## src/rtl/matrix_uart_printer.sv

```systemverilog
// ============================================================================
// Module   : matrix_uart_printer
// Brief    : Snapshots a row-major matrix and prints each element as a
//            multi-digit decimal ASCII number over a byte-wide UART TX
//            handshake. Columns are separated by spaces and rows end in LF.
//            Supports abort and reports bad dimensions.
// Options  : MATRIX_PRINT_SIGNED_EN - treat elements as two's complement
//            and print a leading '-' for negative values.
// Revision : 1.0 - initial release
// ============================================================================
`default_nettype none

module matrix_uart_printer #(
  parameter int DATA_W  = 8,
  parameter int MAX_DIM = 5,
  parameter int DIM_W   = 3
) (
  input  logic                              clk,
  input  logic                              rst_n,
  input  logic                              start,
  input  logic                              abort,
  input  logic [DIM_W-1:0]                  matrix_row,
  input  logic [DIM_W-1:0]                  matrix_col,
  input  logic [MAX_DIM*MAX_DIM*DATA_W-1:0] data_flat,
  output logic                              busy,
  output logic                              done,
  output logic                              err,
  output logic [7:0]                        tx_data,
  output logic                              tx_start,
  input  logic                              tx_busy
);

  // Digits needed for the largest magnitude (log10(2) ~ 0.301).
  localparam int ND    = (DATA_W * 301) / 1000 + 1;
  localparam int NE    = MAX_DIM * MAX_DIM;
  localparam int IDX_W = (NE > 1) ? $clog2(NE) : 1;
  // Byte pointer covers optional '-', ND digits and the separator.
  localparam int BP_W  = $clog2(ND + 2);

  localparam logic [DIM_W-1:0] MAXD = DIM_W'(MAX_DIM);
  localparam logic [DATA_W:0]  TEN  = (DATA_W + 1)'(10);

  typedef enum logic [3:0] {
    IDLE         = 4'd0,
    LOAD         = 4'd1,
    CONV         = 4'd2,
    SEND         = 4'd3,
    WAIT_START   = 4'd4,
    WAIT_DONE    = 4'd5,
    NEXT         = 4'd6,
    DONE         = 4'd7,
    WAIT_RELEASE = 4'd8
  } state_t;

  state_t              state_q, state_d;
  logic [DATA_W-1:0]   mat_q [NE];
  logic [DIM_W-1:0]    rows_q, cols_q;
  logic [DIM_W-1:0]    r_q, c_q;
  logic [IDX_W-1:0]    idx_q;
  logic [DATA_W:0]     quot_q;
  logic                neg_q;
  logic [3:0]          digs_q [ND];
  logic [BP_W-1:0]     ndig_q;
  logic [BP_W-1:0]     bptr_q;
  logic                abort_seen_q;
  logic [7:0]          last_byte_q;
  logic                err_q;

  logic                bad_dim;
  logic                last_elem;
  logic                elem_end;
  logic [IDX_W-1:0]    idx_nxt;
  logic [DATA_W:0]     w_quo;
  logic [3:0]          w_dig;
  logic [DATA_W+1:0]   ld_dec, nxt_dec;
  logic [BP_W-1:0]     pos, sel;
  logic [3:0]          dig_sel;
  logic [7:0]          cur_byte;

  // Returns {negative, magnitude}; magnitude is one bit wider so the most
  // negative value still has a representable magnitude.
  function automatic logic [DATA_W+1:0] decode(input logic [DATA_W-1:0] v);
    logic [DATA_W:0] ext;
`ifdef MATRIX_PRINT_SIGNED_EN
    ext = {v[DATA_W-1], v};
    if (v[DATA_W-1]) return {1'b1, -ext};
    return {1'b0, ext};
`else
    ext = {1'b0, v};
    return {1'b0, ext};
`endif
  endfunction

  assign bad_dim   = (matrix_row == '0) || (matrix_row > MAXD) ||
                     (matrix_col == '0) || (matrix_col > MAXD);
  assign last_elem = (r_q == rows_q - DIM_W'(1)) && (c_q == cols_q - DIM_W'(1));
  assign elem_end  = (bptr_q == ndig_q + BP_W'(neg_q));
  assign idx_nxt   = (idx_q == IDX_W'(NE - 1)) ? '0 : idx_q + IDX_W'(1);
  assign w_quo     = quot_q / TEN;
  assign w_dig     = 4'(quot_q - w_quo * TEN);
  assign ld_dec    = decode(data_flat[DATA_W-1:0]);
  assign nxt_dec   = decode(mat_q[idx_nxt]);
  assign err       = err_q;

  // Select the byte at bptr_q: optional '-', digits MSD first, separator.
  always_comb begin
    pos     = bptr_q - BP_W'(neg_q);
    sel     = ndig_q - BP_W'(1) - pos;
    dig_sel = 4'h0;
    for (int i = 0; i < ND; i++) begin
      if (sel == BP_W'(i)) dig_sel = digs_q[i];
    end
    if (neg_q && (bptr_q == '0))        cur_byte = 8'h2D;
    else if (pos < ndig_q)              cur_byte = 8'h30 + {4'h0, dig_sel};
    else if (c_q < cols_q - DIM_W'(1))  cur_byte = 8'h20;
    else                                cur_byte = 8'h0A;
  end

  // State register.
  always_ff @(posedge clk or negedge rst_n) begin
    if (!rst_n) state_q <= IDLE;
    else        state_q <= state_d;
  end

  // Next-state decode and handshake outputs.
  always_comb begin
    state_d  = state_q;
    tx_start = 1'b0;
    busy     = 1'b1;
    done     = 1'b0;
    tx_data  = last_byte_q;
    case (state_q)
      IDLE: begin
        busy = 1'b0;
        if (start && !bad_dim) state_d = LOAD;
      end
      LOAD: state_d = abort ? DONE : CONV;
      CONV: begin
        if (abort)              state_d = DONE;
        else if (w_quo == '0)   state_d = SEND;
      end
      SEND: begin
        tx_data = cur_byte;
        if (abort) state_d = DONE;
        else if (!tx_busy) begin
          tx_start = 1'b1;
          state_d  = WAIT_START;
        end
      end
      WAIT_START: if (tx_busy) state_d = WAIT_DONE;
      WAIT_DONE: begin
        if (!tx_busy) begin
          if (abort || abort_seen_q) state_d = DONE;
          else if (elem_end)         state_d = NEXT;
          else                       state_d = SEND;
        end
      end
      NEXT: begin
        if (abort || last_elem) state_d = DONE;
        else                    state_d = CONV;
      end
      DONE: begin
        busy    = 1'b0;
        done    = 1'b1;
        state_d = WAIT_RELEASE;
      end
      WAIT_RELEASE: begin
        busy = 1'b0;
        if (!start) state_d = IDLE;
      end
      default: begin
        busy    = 1'b0;
        state_d = IDLE;
      end
    endcase
  end

  // Datapath: snapshot, digit conversion, byte/element counters, flags.
  always_ff @(posedge clk or negedge rst_n) begin
    if (!rst_n) begin
      for (int k = 0; k < NE; k++) mat_q[k] <= '0;
      for (int i = 0; i < ND; i++) digs_q[i] <= '0;
      rows_q       <= '0;
      cols_q       <= '0;
      r_q          <= '0;
      c_q          <= '0;
      idx_q        <= '0;
      quot_q       <= '0;
      neg_q        <= 1'b0;
      ndig_q       <= '0;
      bptr_q       <= '0;
      abort_seen_q <= 1'b0;
      last_byte_q  <= 8'h00;
      err_q        <= 1'b0;
    end else begin
      err_q <= 1'b0;
      case (state_q)
        IDLE: begin
          abort_seen_q <= 1'b0;
          if (start) begin
            if (bad_dim) begin
              err_q <= 1'b1;
            end else begin
              r_q   <= '0;
              c_q   <= '0;
              idx_q <= '0;
            end
          end
        end
        LOAD: begin
          for (int k = 0; k < NE; k++) mat_q[k] <= data_flat[k*DATA_W +: DATA_W];
          rows_q            <= matrix_row;
          cols_q            <= matrix_col;
          {neg_q, quot_q}   <= ld_dec;
          ndig_q            <= '0;
          bptr_q            <= '0;
        end
        CONV: begin
          for (int i = 0; i < ND; i++) begin
            if (ndig_q == BP_W'(i)) digs_q[i] <= w_dig;
          end
          ndig_q <= ndig_q + BP_W'(1);
          quot_q <= w_quo;
        end
        SEND: if (tx_start) last_byte_q <= cur_byte;
        WAIT_START: if (abort) abort_seen_q <= 1'b1;
        WAIT_DONE: begin
          if (abort) abort_seen_q <= 1'b1;
          if (!tx_busy && !elem_end) bptr_q <= bptr_q + BP_W'(1);
        end
        NEXT: begin
          if (!last_elem) begin
            if (c_q == cols_q - DIM_W'(1)) begin
              c_q <= '0;
              r_q <= r_q + DIM_W'(1);
            end else begin
              c_q <= c_q + DIM_W'(1);
            end
            idx_q           <= idx_nxt;
            {neg_q, quot_q} <= nxt_dec;
            ndig_q          <= '0;
            bptr_q          <= '0;
          end
        end
        default: ;
      endcase
    end
  end

endmodule

`default_nettype wire

```

## config.mk

```make
export PLATFORM = asap7
export DESIGN_NAME = matrix_uart_printer
export DESIGN_NICKNAME = d
export VERILOG_FILES = /design/src/rtl/matrix_uart_printer.sv
export SDC_FILE = /design/constraint.sdc
export NUM_CORES = 1
export LEC_CHECK = 0
export BUFFER_PORTS_ARGS = -buffer_cell BUFx2_ASAP7_75t_R
export CORE_AREA = 1.2 1.2 18 22.4
export CORNER = BC
export CTS_CLUSTER_DIAMETER = 10
export DETAILED_ROUTE_END_ITERATION = 16
export DIE_AREA = 0 0 19.2 23.6
export PLACE_DENSITY = 0.85
export SKIP_CTS_REPAIR_TIMING = 1
export SLEW_MARGIN = 40
export SYNTH_ARGS = -nofsm -noshare
export SYNTH_HDL_FRONTEND = slang
export SYNTH_SLANG_ARGS = --single-unit
```

## constraint.sdc

```tcl
# times in ps, capacitances in fF
create_clock -name clk -period 370 [get_ports clk]
set_clock_uncertainty 20 [all_clocks]
set_input_delay 37 -clock clk [delete_from_list [all_inputs] [get_ports clk]]
set_output_delay 37 -clock clk [all_outputs]
set_load 0.5 [all_outputs]
```

==> results of run 1 <==
routing by layer:
metal / vias to the layer above / part of all wire / wire length (um)
M7: - / 0 / 0
M6: 0 / 0 / 0
M2: 9519 / 0.28 / 1630
M3: 1761 / 0.53 / 3010
M5: 0 / 0.050 / 285
M4: 235 / 0.14 / 792
M1: 6413 / - / -
report_power, final:
part	switching, uW	internal (uW)
clock network	384	528
registers	429	1700
logic	2030	2290
final timing paths:
path / startpoint / end / slack [ps] / cells after the start
max: ndig_q[0]$_DFFE_PN0P_ / tx_data[1] / -30 / 12
min: data_flat[191] / mat_q[15]$_DFFE_PN0P_ / -47 / 2
max reg2reg: idx_q[2]$_DFFE_PN0P_ / quot_q[4]$_DFFE_PN0P_ / 36 / 8
min reg2reg: abort_seen_q$_DFFE_PN0P_ / abort_seen_q$_DFFE_PN0P_ / 27 / 1
max in group asynchronous: rst_n / mat_q[124]$_DFFE_PN0P_ / 183 / 7
min in group asynchronous: rst_n / last_byte_q[3]$_DFFE_PN0P_ / 6 / 5
cell type report:
type | count | share of cell area
Tap cell | 154 | 0.0165
Multi-Input combinational cell | 999 | 0.355
Clock buffer | 49 | 0.0282
Timing Repair Buffer | 692 | 0.193
Tie cell | 257 | 0.0413
Sequential cell | 255 | 0.355
Inverter | 62 | 0.0100
Clock inverter | 2 | 0.000590
cells in the mapped netlist (9+ instances only):
cell / n / area share
AND2x2: 99 / 0.042
OAI22x1: 9 / 0.0064
NOR2x1: 220 / 0.094
AO32x1: 21 / 0.012
XNOR2x2: 11 / 0.0086
DFFASRHQNx1: 255 / 0.47
AND3x1: 54 / 0.023
BUFx2: 96 / 0.034
OR2x2: 11 / 0.0047
OR3x1: 43 / 0.018
NAND2x1: 33 / 0.014
OR4x1: 23 / 0.011
AO221x1: 24 / 0.017
OA21x2: 50 / 0.025
BUFx3: 9 / 0.0039
AND4x1: 12 / 0.0060
OA211x2: 36 / 0.021
AO21x1: 291 / 0.12
OAI21x1: 14 / 0.0080
INVx1: 62 / 0.013
AOI21x1: 9 / 0.0051
sequential cells by signal (all words and copies together), names as in the netlist:
name / count
r_q: 3
abort_seen_q: 1
mat_q: 200
c_q: 3
cols_q: 3
idx_q: 5
quot_q: 8
bptr_q: 3
rows_q: 3
state_q: 4
last_byte_q: 6
err: 1
digs_q: 12
ndig_q: 3
stage by stage:
step	TNS (ps)	cell area (um2)
final	-104	272
after detailed placement	0	233
after global routing	-176	272
after floorplan	0	215
after CTS	-173	240
after global placement	0	233
logic make-up after synthesis:
| logic type | after synthesis | share of synthesized area |
|---|---|---|
| adder cells (fa/ha/maj) | 8 | 0.00621 |
| XOR/XNOR | 17 | 0.0134 |
| other | 2 | 0.000428 |
| flip-flops | 255 | 0.473 |
| AO/OA/AOI/OAI | 473 | 0.234 |
| AND/OR/NAND/NOR | 501 | 0.219 |
| buffers and inverters | 170 | 0.0535 |
==> run metrics, run 1 <==
IO Port Bufs=220; CP max-delay cell=DFFASRHQNx1; Final setup viols=4; Hold Slack=-47.5 ps; failing checks=hold timing, setup timing; gr usage total=0.126; routability-driven placement congestion ratio=~0.6; Pleak=around 0.14 uW; ANT cells=0; Syn Inst Count=1,426; vias in the first global route=about 14,000; placed insts=approximately 2,000; prevailing post-synth register cell=DFFASRHQNx1; Worst EP required=around 310 ps; Filler cells=between 1,500 and 2,000; P per Cell Area=27,100 nW/um2; Synth cell types=43; Tot Pwr=about 7400 uW; Period minus WS final=400 ps; Post-Place Worst Slack=24.7 ps; DR pass1 iterations=4; largest net degree at the start of global routing=between 80 and 90; root buffer cell=BUFx4; clock slew at reported path FFs=13 ps; Post-synth ARST share=1.00; HPWL after detailed placement=between 3000 and 4000 um; Largest stage delay, worst path=about 51 ps; mapped cell area=slightly above 200 um2; DRC Markers=0; grt M2 use=0.284; final std cells w/o fill=between 2,000 and 2,500; final hold violations=approximately 230; DR WL/cell=between 2 and 2.5 um; H-tree Lvls=1; I/O Pins=223; actual slew at the worst max-slew pin=128 ps; WP buf/inv=3; share of layout cells above drive strength 1=0.423; grt peak-use layer=M2; DRT antenna net count=0; DR iter-0 viols=~660; sequential fraction of the synthesis area=0.473; Inserted Clock Buffers=29; Max Cap Violations=0; Worst VDD drop=~9 mV; Max Slew Vio Count=0; RSZ-0062 raised after global routing=yes; Max Clk Rate=between 2 and 2.5 GHz; M3 Use GR=0.263; vias=17,900; Sinks on Clock Net=255; Core Footprint=between 300 and 400 um2; Synth Warn #=1; area of the multi-input gates=slightly below 100 um2; mean area per synthesized cell=0.143 um2; maximum fanout along the worst path=4; Worst-Skew Late Latency=79 ps; kind of cell adding the most delay to the critical path=adder cells; global-route wire length before repair=between 7000 and 8000 um; commonest cells after routing, fill and taps aside=BUFx2 (637), AO21x1 (290), DFFASRHQNx1 (255), TIEHIx1 (255), NOR2x1 (220); slew margin rel.=0.599; CP Class=reg2out; Yosys reg bits=255; synthesis-to-layout area growth=33.2%; status=finished, violations left; most common cell after layout, fill and taps aside=BUFx2; register area=~97 um2; Routed Wire Length=around 5700 um; Die Span X=between 15 and 20 um; worst setup margin=-30.0 ps; Hold Crit Class=in2reg; fin crit share=1.08; row count=77; CP endpoint kind=output pin; critical path launch point type=flop; post-layout util=0.781; Die Y-Extent=between 20 and 25 um; Nets=around 2,500; M4 Use GR=0.0355; Worst EP arrival=roughly 340 ps; vias per cell=approximately 7.3; CTS tree=done; Die ar.=453 um2; worst path cell trace=INVx2, NAND2x2, FAx1, INVx1, FAx1, OR2x2, OA21x2, OA21x2, AO21x1, NOR2x1, AO21x1, BUFx3; Initial Utilization=0.587; gr ovfl total=0; clk buf depth=3
No activity file was read; power rests on OpenSTA's default activity.
==> inputs of run 2 (changes only) <==
CORE_AREA = 1.2 1.2 17.9 22.2   (was 1.2 1.2 18 22.4)
CTS_BUF_LIST = BUFx8_ASAP7_75t_R   (was default)
DIE_AREA = 0 0 19.1 23.4   (was 0 0 19.2 23.6)
PLACE_DENSITY = 0.86   (was 0.85)
==> run metrics, run 2 (same netlist as run 1, synthesis figures left out) <==
Initial Utilization=0.591 (+0.00381); Die ar.=447 um2 (-1.4%); Pleak=0.133 uW (-2.7%); post-layout util=0.776 (-0.00521); failing checks=hold timing, setup timing; vias in the first global route=14,100 (-0.67%); Seq pwr share=0.299 (+0.010); Die Span X=19.1 um (-0.52%); Nets=2,492 (-0.72%); Max Clk Rate=2.59 GHz (+3.6%); Hold Slack=-35.2 ps (+12.3 ps); CP Class=reg2out; Setup Total Neg Slack=-36.5 ps (+67.5 ps); Die Y-Extent=23.4 um (-0.85%); Inserted Clock Buffers=29 (unchanged); ANT cells=0 (unchanged); root buffer cell=BUFx8; Worst-Skew Late Latency=66 ps (-12 ps); DR WL/cell=2.30 um (-0.47%); clock slew at reported path FFs=12 ps (about the same); post-route cell area=268 um2 (-1.3%); vias per cell=7.28 (+0.26%); gr usage total=0.125 (-0.00102); Core Footprint=346 um2 (-0.65%); Tot Pwr=7180 uW (-2.6%); Hold Crit Class=in2reg; fin crit share=1.04 (-0.0372); Max Slew Vio Count=0 (unchanged); Sw Pwr=2820 uW (-0.88%); placed cell area=232 um2 (-0.31%); Period minus WS final=386 ps (-13.8 ps); DR pass1 iterations=6 (+2); worst setup margin=-16.3 ps (+13.8 ps); gr ovfl total=0 (unchanged); H-tree Lvls=1 (unchanged); CP endpoint kind=output pin; internal power=4360 uW (-3.7%); register area=96.7 um2 (unchanged); global-route wire length before repair=7330 um (-1.5%); critical path launch point type=flop; Worst EP required=313 ps (about the same); HPWL after detailed placement=3600 um (-1.2%); Worst EP arrival=329 ps (-14 ps); row count=77 (unchanged); share of layout cells above drive strength 1=0.413 (-0.0101); Routed Wire Length=5630 um (-1.4%); DR iter-0 viols=621 (-5.2%); Filler cells=1,466 (-2.8%); status=finished, violations left; largest net degree at the start of global routing=76 (-12%); DRT antenna net count=0 (unchanged); slew margin rel.=0.434 (-0.166); clk buf depth=3 (unchanged); routability-driven placement congestion ratio=0.584 (-2.2%); area of the multi-input gates=96.6 um2 (unchanged); Net Sw Frac=0.393 (+0.00689); final hold violations=87 (-62%); Worst VDD drop=14.6 mV (+64%); Clk network pwr share=0.107 (-0.017); largest registers=mat_q (200), digs_q (12), quot_q (8); final std cells w/o fill=2,447 (-0.93%); Sinks on Clock Net=255 (unchanged); RSZ-0062 raised after global routing=yes; actual slew at the worst max-slew pin=181 ps (+53.0 ps); IO Port Bufs=220 (unchanged); commonest cells after routing, fill and taps aside=BUFx2 (624), AO21x1 (290), DFFASRHQNx1 (255), TIEHIx1 (255), NOR2x1 (220); Most flops, register=mat_q; synthesis-to-layout area growth=31.4%; vias=17,800 (-0.67%); I/O Pins=223 (unchanged); most common cell after layout, fill and taps aside=BUFx2; CTS tree=done; Max Cap Violations=0 (unchanged); P per Cell Area=26,700 nW/um2 (-1.3%); maximum fanout along the worst path=5 (+1); Comb power frac=0.594 (+0.007); Final setup viols=3 (-1); max reg flops=200 (unchanged); DRC Markers=0 (unchanged); placed insts=1,988 (-0.25%)
-- run 2: worst paths after layout --
| kind | from | end | slack [ps] | depth (start not counted) |
|---|---|---|---|---|
| min reg2reg | quot_q[4]$_DFFE_PN0P_ | quot_q[4]$_DFFE_PN0P_ | 26 | 1 |
| max reg2reg | idx_q[0]$_DFFE_PN0P_ | quot_q[2]$_DFFE_PN0P_ | 42 | 9 |
| min | data_flat[96] | mat_q[96]$_DFFE_PN0P_ | -35 | 2 |
| max | ndig_q[0]$_DFFE_PN0P_ | tx_data[1] | -16 | 12 |
| max in group asynchronous | rst_n | mat_q[19]$_DFFE_PN0P_ | 251 | 5 |
| min in group asynchronous | rst_n | digs_q[10]$_DFFE_PN0P_ | 8 | 5 |
-- run 2: layout make-up --
class                      count  area share
clock buffer                  32      0.0209
inverter                      62      0.0102
timing repair buffer         674       0.188
tap                          154      0.0167
clock inverter                14     0.00266
sequential                   255       0.360
multi-input combinational    999       0.360
tie                          257      0.0419
-- run 2: metrics by stage --
stage / setup slack [ps] / hold slack, ps
final: -16.3 / -35.2
after global routing: -30.2 / -36.7
after CTS: -44.1 / -41.5
after detailed placement: 26.4 / 25.1
after global placement: 36.8 / 24.4
after floorplan: 59.6 / 0.0965
-- run 2: critical path: stages (launching register included) --
cell and delay [ps]:
DFFASRHQNx1 54, INVx2 19, NAND2x2 10, FAx1 17
INVx1 13, FAx1 42, OR2x2 27, OA21x2 18
OA21x2 12, AO21x1 20, NOR2x1 8, AO21x1 13
BUFx3 12
-- run 2: power by group through the flow --
stage	clock network, uW	registers [uW]	logic (uW)
after floorplan	0	2060	3330
after global placement	0	2130	3630
after detailed placement	0	2140	3680
after CTS	762	2120	3690
after global routing	797	2160	4400
final	770	2140	4260
-- run 2: metal layers --
layer	routed length (um)	global-route usage	vias up	share of wire
M7	0	0	-	0
M6	0	0	0	0
M5	265	0.0379	0	0.047
M4	795	0.0344	230	0.14
M3	2990	0.262	1737	0.53
M2	1580	0.281	9469	0.28
M1	-	-	6372	-
==> inputs of run 3 (changes only) <==
ABC_AREA = 1   (was default)
CORE_AREA = 1.2 1.2 18 22.4   (was 1.2 1.2 17.9 22.2)
DIE_AREA = 0 0 19.2 23.6   (was 0 0 19.1 23.4)
==> run metrics, run 3 <==
Final setup viols=7 (+4); Yosys reg bits=255 (unchanged); Routed Wire Length=5790 um (+2.8%); share of layout cells above drive strength 1=0.370 (-0.0428); r2r setup slk=-7 ps (-49 ps); RSZ-0062 raised after global routing=yes; Core Footprint=348 um2 (+0.65%); ANT cells=0 (unchanged); M3 Use GR=0.267 (+0.00460); r2r worst-path depth=14 (+5); Die Span X=19.2 um (+0.52%); routability-driven placement congestion ratio=0.569 (-2.6%); worst setup margin=-9.61 ps (+6.65 ps); Sinks on Clock Net=255 (unchanged); M4 Use GR=0.0302 (-0.00424); grt M2 use=0.284 (+0.00314); CP Class=reg2out; Pleak=0.137 uW (+2.9%); clock slew at reported path FFs=13 ps (about the same); hold path start=data_flat[20]; Syn Inst Count=1,533 (+7.5%); top post-synthesis cells by area=DFFASRHQNx1 (46%), AO21x1 (14%), NOR2x1 (8.5%); Hold Crit Class=in2reg; Initial Utilization=0.597 (+0.00683); status=finished, violations left; failing checks=hold timing, setup timing; root buffer cell=BUFx8; Synth cell types=40 (-7.0%); reg2reg end=digs_q[6]$_DFFE_PN0P_; final hold violations=67 (-23%); top cell types by occurrence after synthesis=AO21x1 (341), DFFASRHQNx1 (255), NOR2x1 (201), INVx1 (172), BUFx2 (102); most common cell in the netlist=AO21x1; DR WL/cell=2.23 um (-3.1%); Max Cap Violations=0 (unchanged); Period minus WS final=380 ps (-6.65 ps); most common cell after layout, fill and taps aside=BUFx2; DRT antenna net count=0 (unchanged); Post-Place Worst Slack=-11.9 ps (-38.3 ps); IO Port Bufs=220 (unchanged); Die ar.=453 um2 (+1.4%); Worst EP arrival=323 ps (-7 ps); row count=77 (unchanged); HPWL after detailed placement=3500 um (-2.6%); vias=18,300 (+2.5%); synthesis-to-layout area growth=33.1%; Post-synth ARST share=1.00 (unchanged); Most flops, register=mat_q; commonest cells after routing, fill and taps aside=BUFx2 (651), AO21x1 (340), DFFASRHQNx1 (255), TIEHIx1 (255), NOR2x1 (200); Max Clk Rate=2.63 GHz (+1.8%); Nets=2,637 (+5.8%); Synth Warn #=1 (unchanged); CTS tree=done; Hold Crit Endpoint=mat_q[180]$_DFFE_PN0P_; Worst VDD drop=9.66 mV (-34%); DR iter-0 viols=599 (-3.5%); Synth top area share=0.465 (-0.00843); prevailing post-synth register cell=DFFASRHQNx1; Tot Pwr=7500 uW (+4.5%); Inserted Clock Buffers=28 (-3.4%); critical path launch point type=flop; mapped cell area=208 um2 (+1.8%); Worst-Skew Late Latency=66 ps (about the same); largest area contributor in the synthesized netlist=DFFASRHQNx1; gr ovfl total=0 (unchanged); WHS Path Cells=3 (+1); I/O Pins=223 (unchanged); clk buf depth=3 (unchanged); maximum fanout along the worst path=4 (-1); fin crit share=1.03 (-0.0180); P per Cell Area=27,100 nW/um2 (+1.4%); largest registers=mat_q (200), digs_q (12), quot_q (8); slew margin rel.=0.172 (-0.261); reg-to-reg startpoint=quot_q[7]$_DFFE_PN0P_; Worst EP required=313 ps (about the same); max reg flops=200 (unchanged); DR pass1 iterations=5 (-1); actual slew at the worst max-slew pin=265 ps (+83.7 ps); Die Y-Extent=23.6 um (+0.85%); sequential fraction of the synthesis area=0.465 (-0.00843); DRC Markers=0 (unchanged); vias in the first global route=14,400 (+2.5%); Max Slew Vio Count=0 (unchanged); CP endpoint kind=output pin; H-tree Lvls=1 (unchanged); Hold Slack=-25.5 ps (+9.65 ps); gr usage total=0.126 (+0.000291); mean area per synthesized cell=0.136 um2 (-5.3%); largest net degree at the start of global routing=96 (+26%); vias per cell=7.03 (-3.4%); global-route wire length before repair=7430 um (+1.3%); grt peak-use layer=M2
-- run 3: worst max-delay path, stage by stage (launching register included) --
cell	delay (ps)
DFFASRHQNx1	47
INVx2	13
NAND2x2	8
FAx1	16
INVx1	12
FAx1	31
INVx1	18
AND3x2	27
AO22x2	18
AOI21x1	9
OA21x2	20
NAND2x1	8
OA21x2	17
BUFx3	12
-- run 3: cells by family (layout without fill, tap and decap cells) --
family          Yosys count  in the layout  synth area share
compound gates          546            546             0.258
xor+xnor                 17             17            0.0132
fa+ha+maj                 4              4           0.00358
buf+inv                 279            933            0.0741
flops                   255            255             0.465
other cells               2            257          0.000421
simple gates            430            430             0.186
-- run 3: worst max-delay path by stage --
stage | end | depth (start not counted) | start | slack [ps]
5_1_grt | tx_data[1] | 13 | ndig_q[0]$_DFFE_PN0P_ | -19
6_report | tx_data[1] | 13 | ndig_q[0]$_DFFE_PN0P_ | -10
3_5_place_dp | digs_q[6]$_DFFE_PN0P_ | 14 | quot_q[5]$_DFFE_PN0P_ | -12
3_3_place_gp | digs_q[10]$_DFFE_PN0P_ | 14 | quot_q[5]$_DFFE_PN0P_ | -2
2_1_floorplan | digs_q[10]$_DFFE_PN0P_ | 14 | quot_q[7]$_DFFE_PN0P_ | -3
4_1_cts | tx_data[3] | 12 | bptr_q[0]$_DFFE_PN0P_ | -18
-- run 3: power breakdown --
part | internal, uW | switching (uW) | leakage (uW)
registers | 1720 | 364 | 0.0289
clock network | 445 | 380 | 0.00574
logic | 2260 | 2330 | 0.102
total | 4420 | 3080 | 0.137
-- run 3: metal layers --
metal	vias to the layer above	wire length, um
M4	207	863
M3	1788	3120
M7	-	0
M2	9647	1550
M5	0	244
M1	6612	-
M6	0	0
-- run 3: cell type report --
class | instances | area (um2)
clock inverter | 13 | 0.612
tap | 154 | 4.49
tie | 257 | 11.2
fill | 1371 | 71.4
timing repair buffer | 709 | 53.3
clock buffer | 36 | 6.30
multi-input combinational | 997 | 96.2
sequential | 255 | 96.7
inverter | 175 | 7.80
-- run 3: stage by stage --
step | cell area [um2] | hold WS, ps | utilization | cells | setup TNS (ps)
final | 277 | -25.5 | 0.795 | 2596 | -49.3
after global routing | 277 | -28.1 | 0.795 | 2596 | -121
after CTS | 243 | -38.4 | 0.697 | 2143 | -105
after detailed placement | 236 | 23.1 | 0.678 | 2094 | -34.3
after global placement | 236 | 22.4 | 0.678 | 2094 | -4.78
after floorplan | 219 | 0.0965 | - | 1788 | -8.56
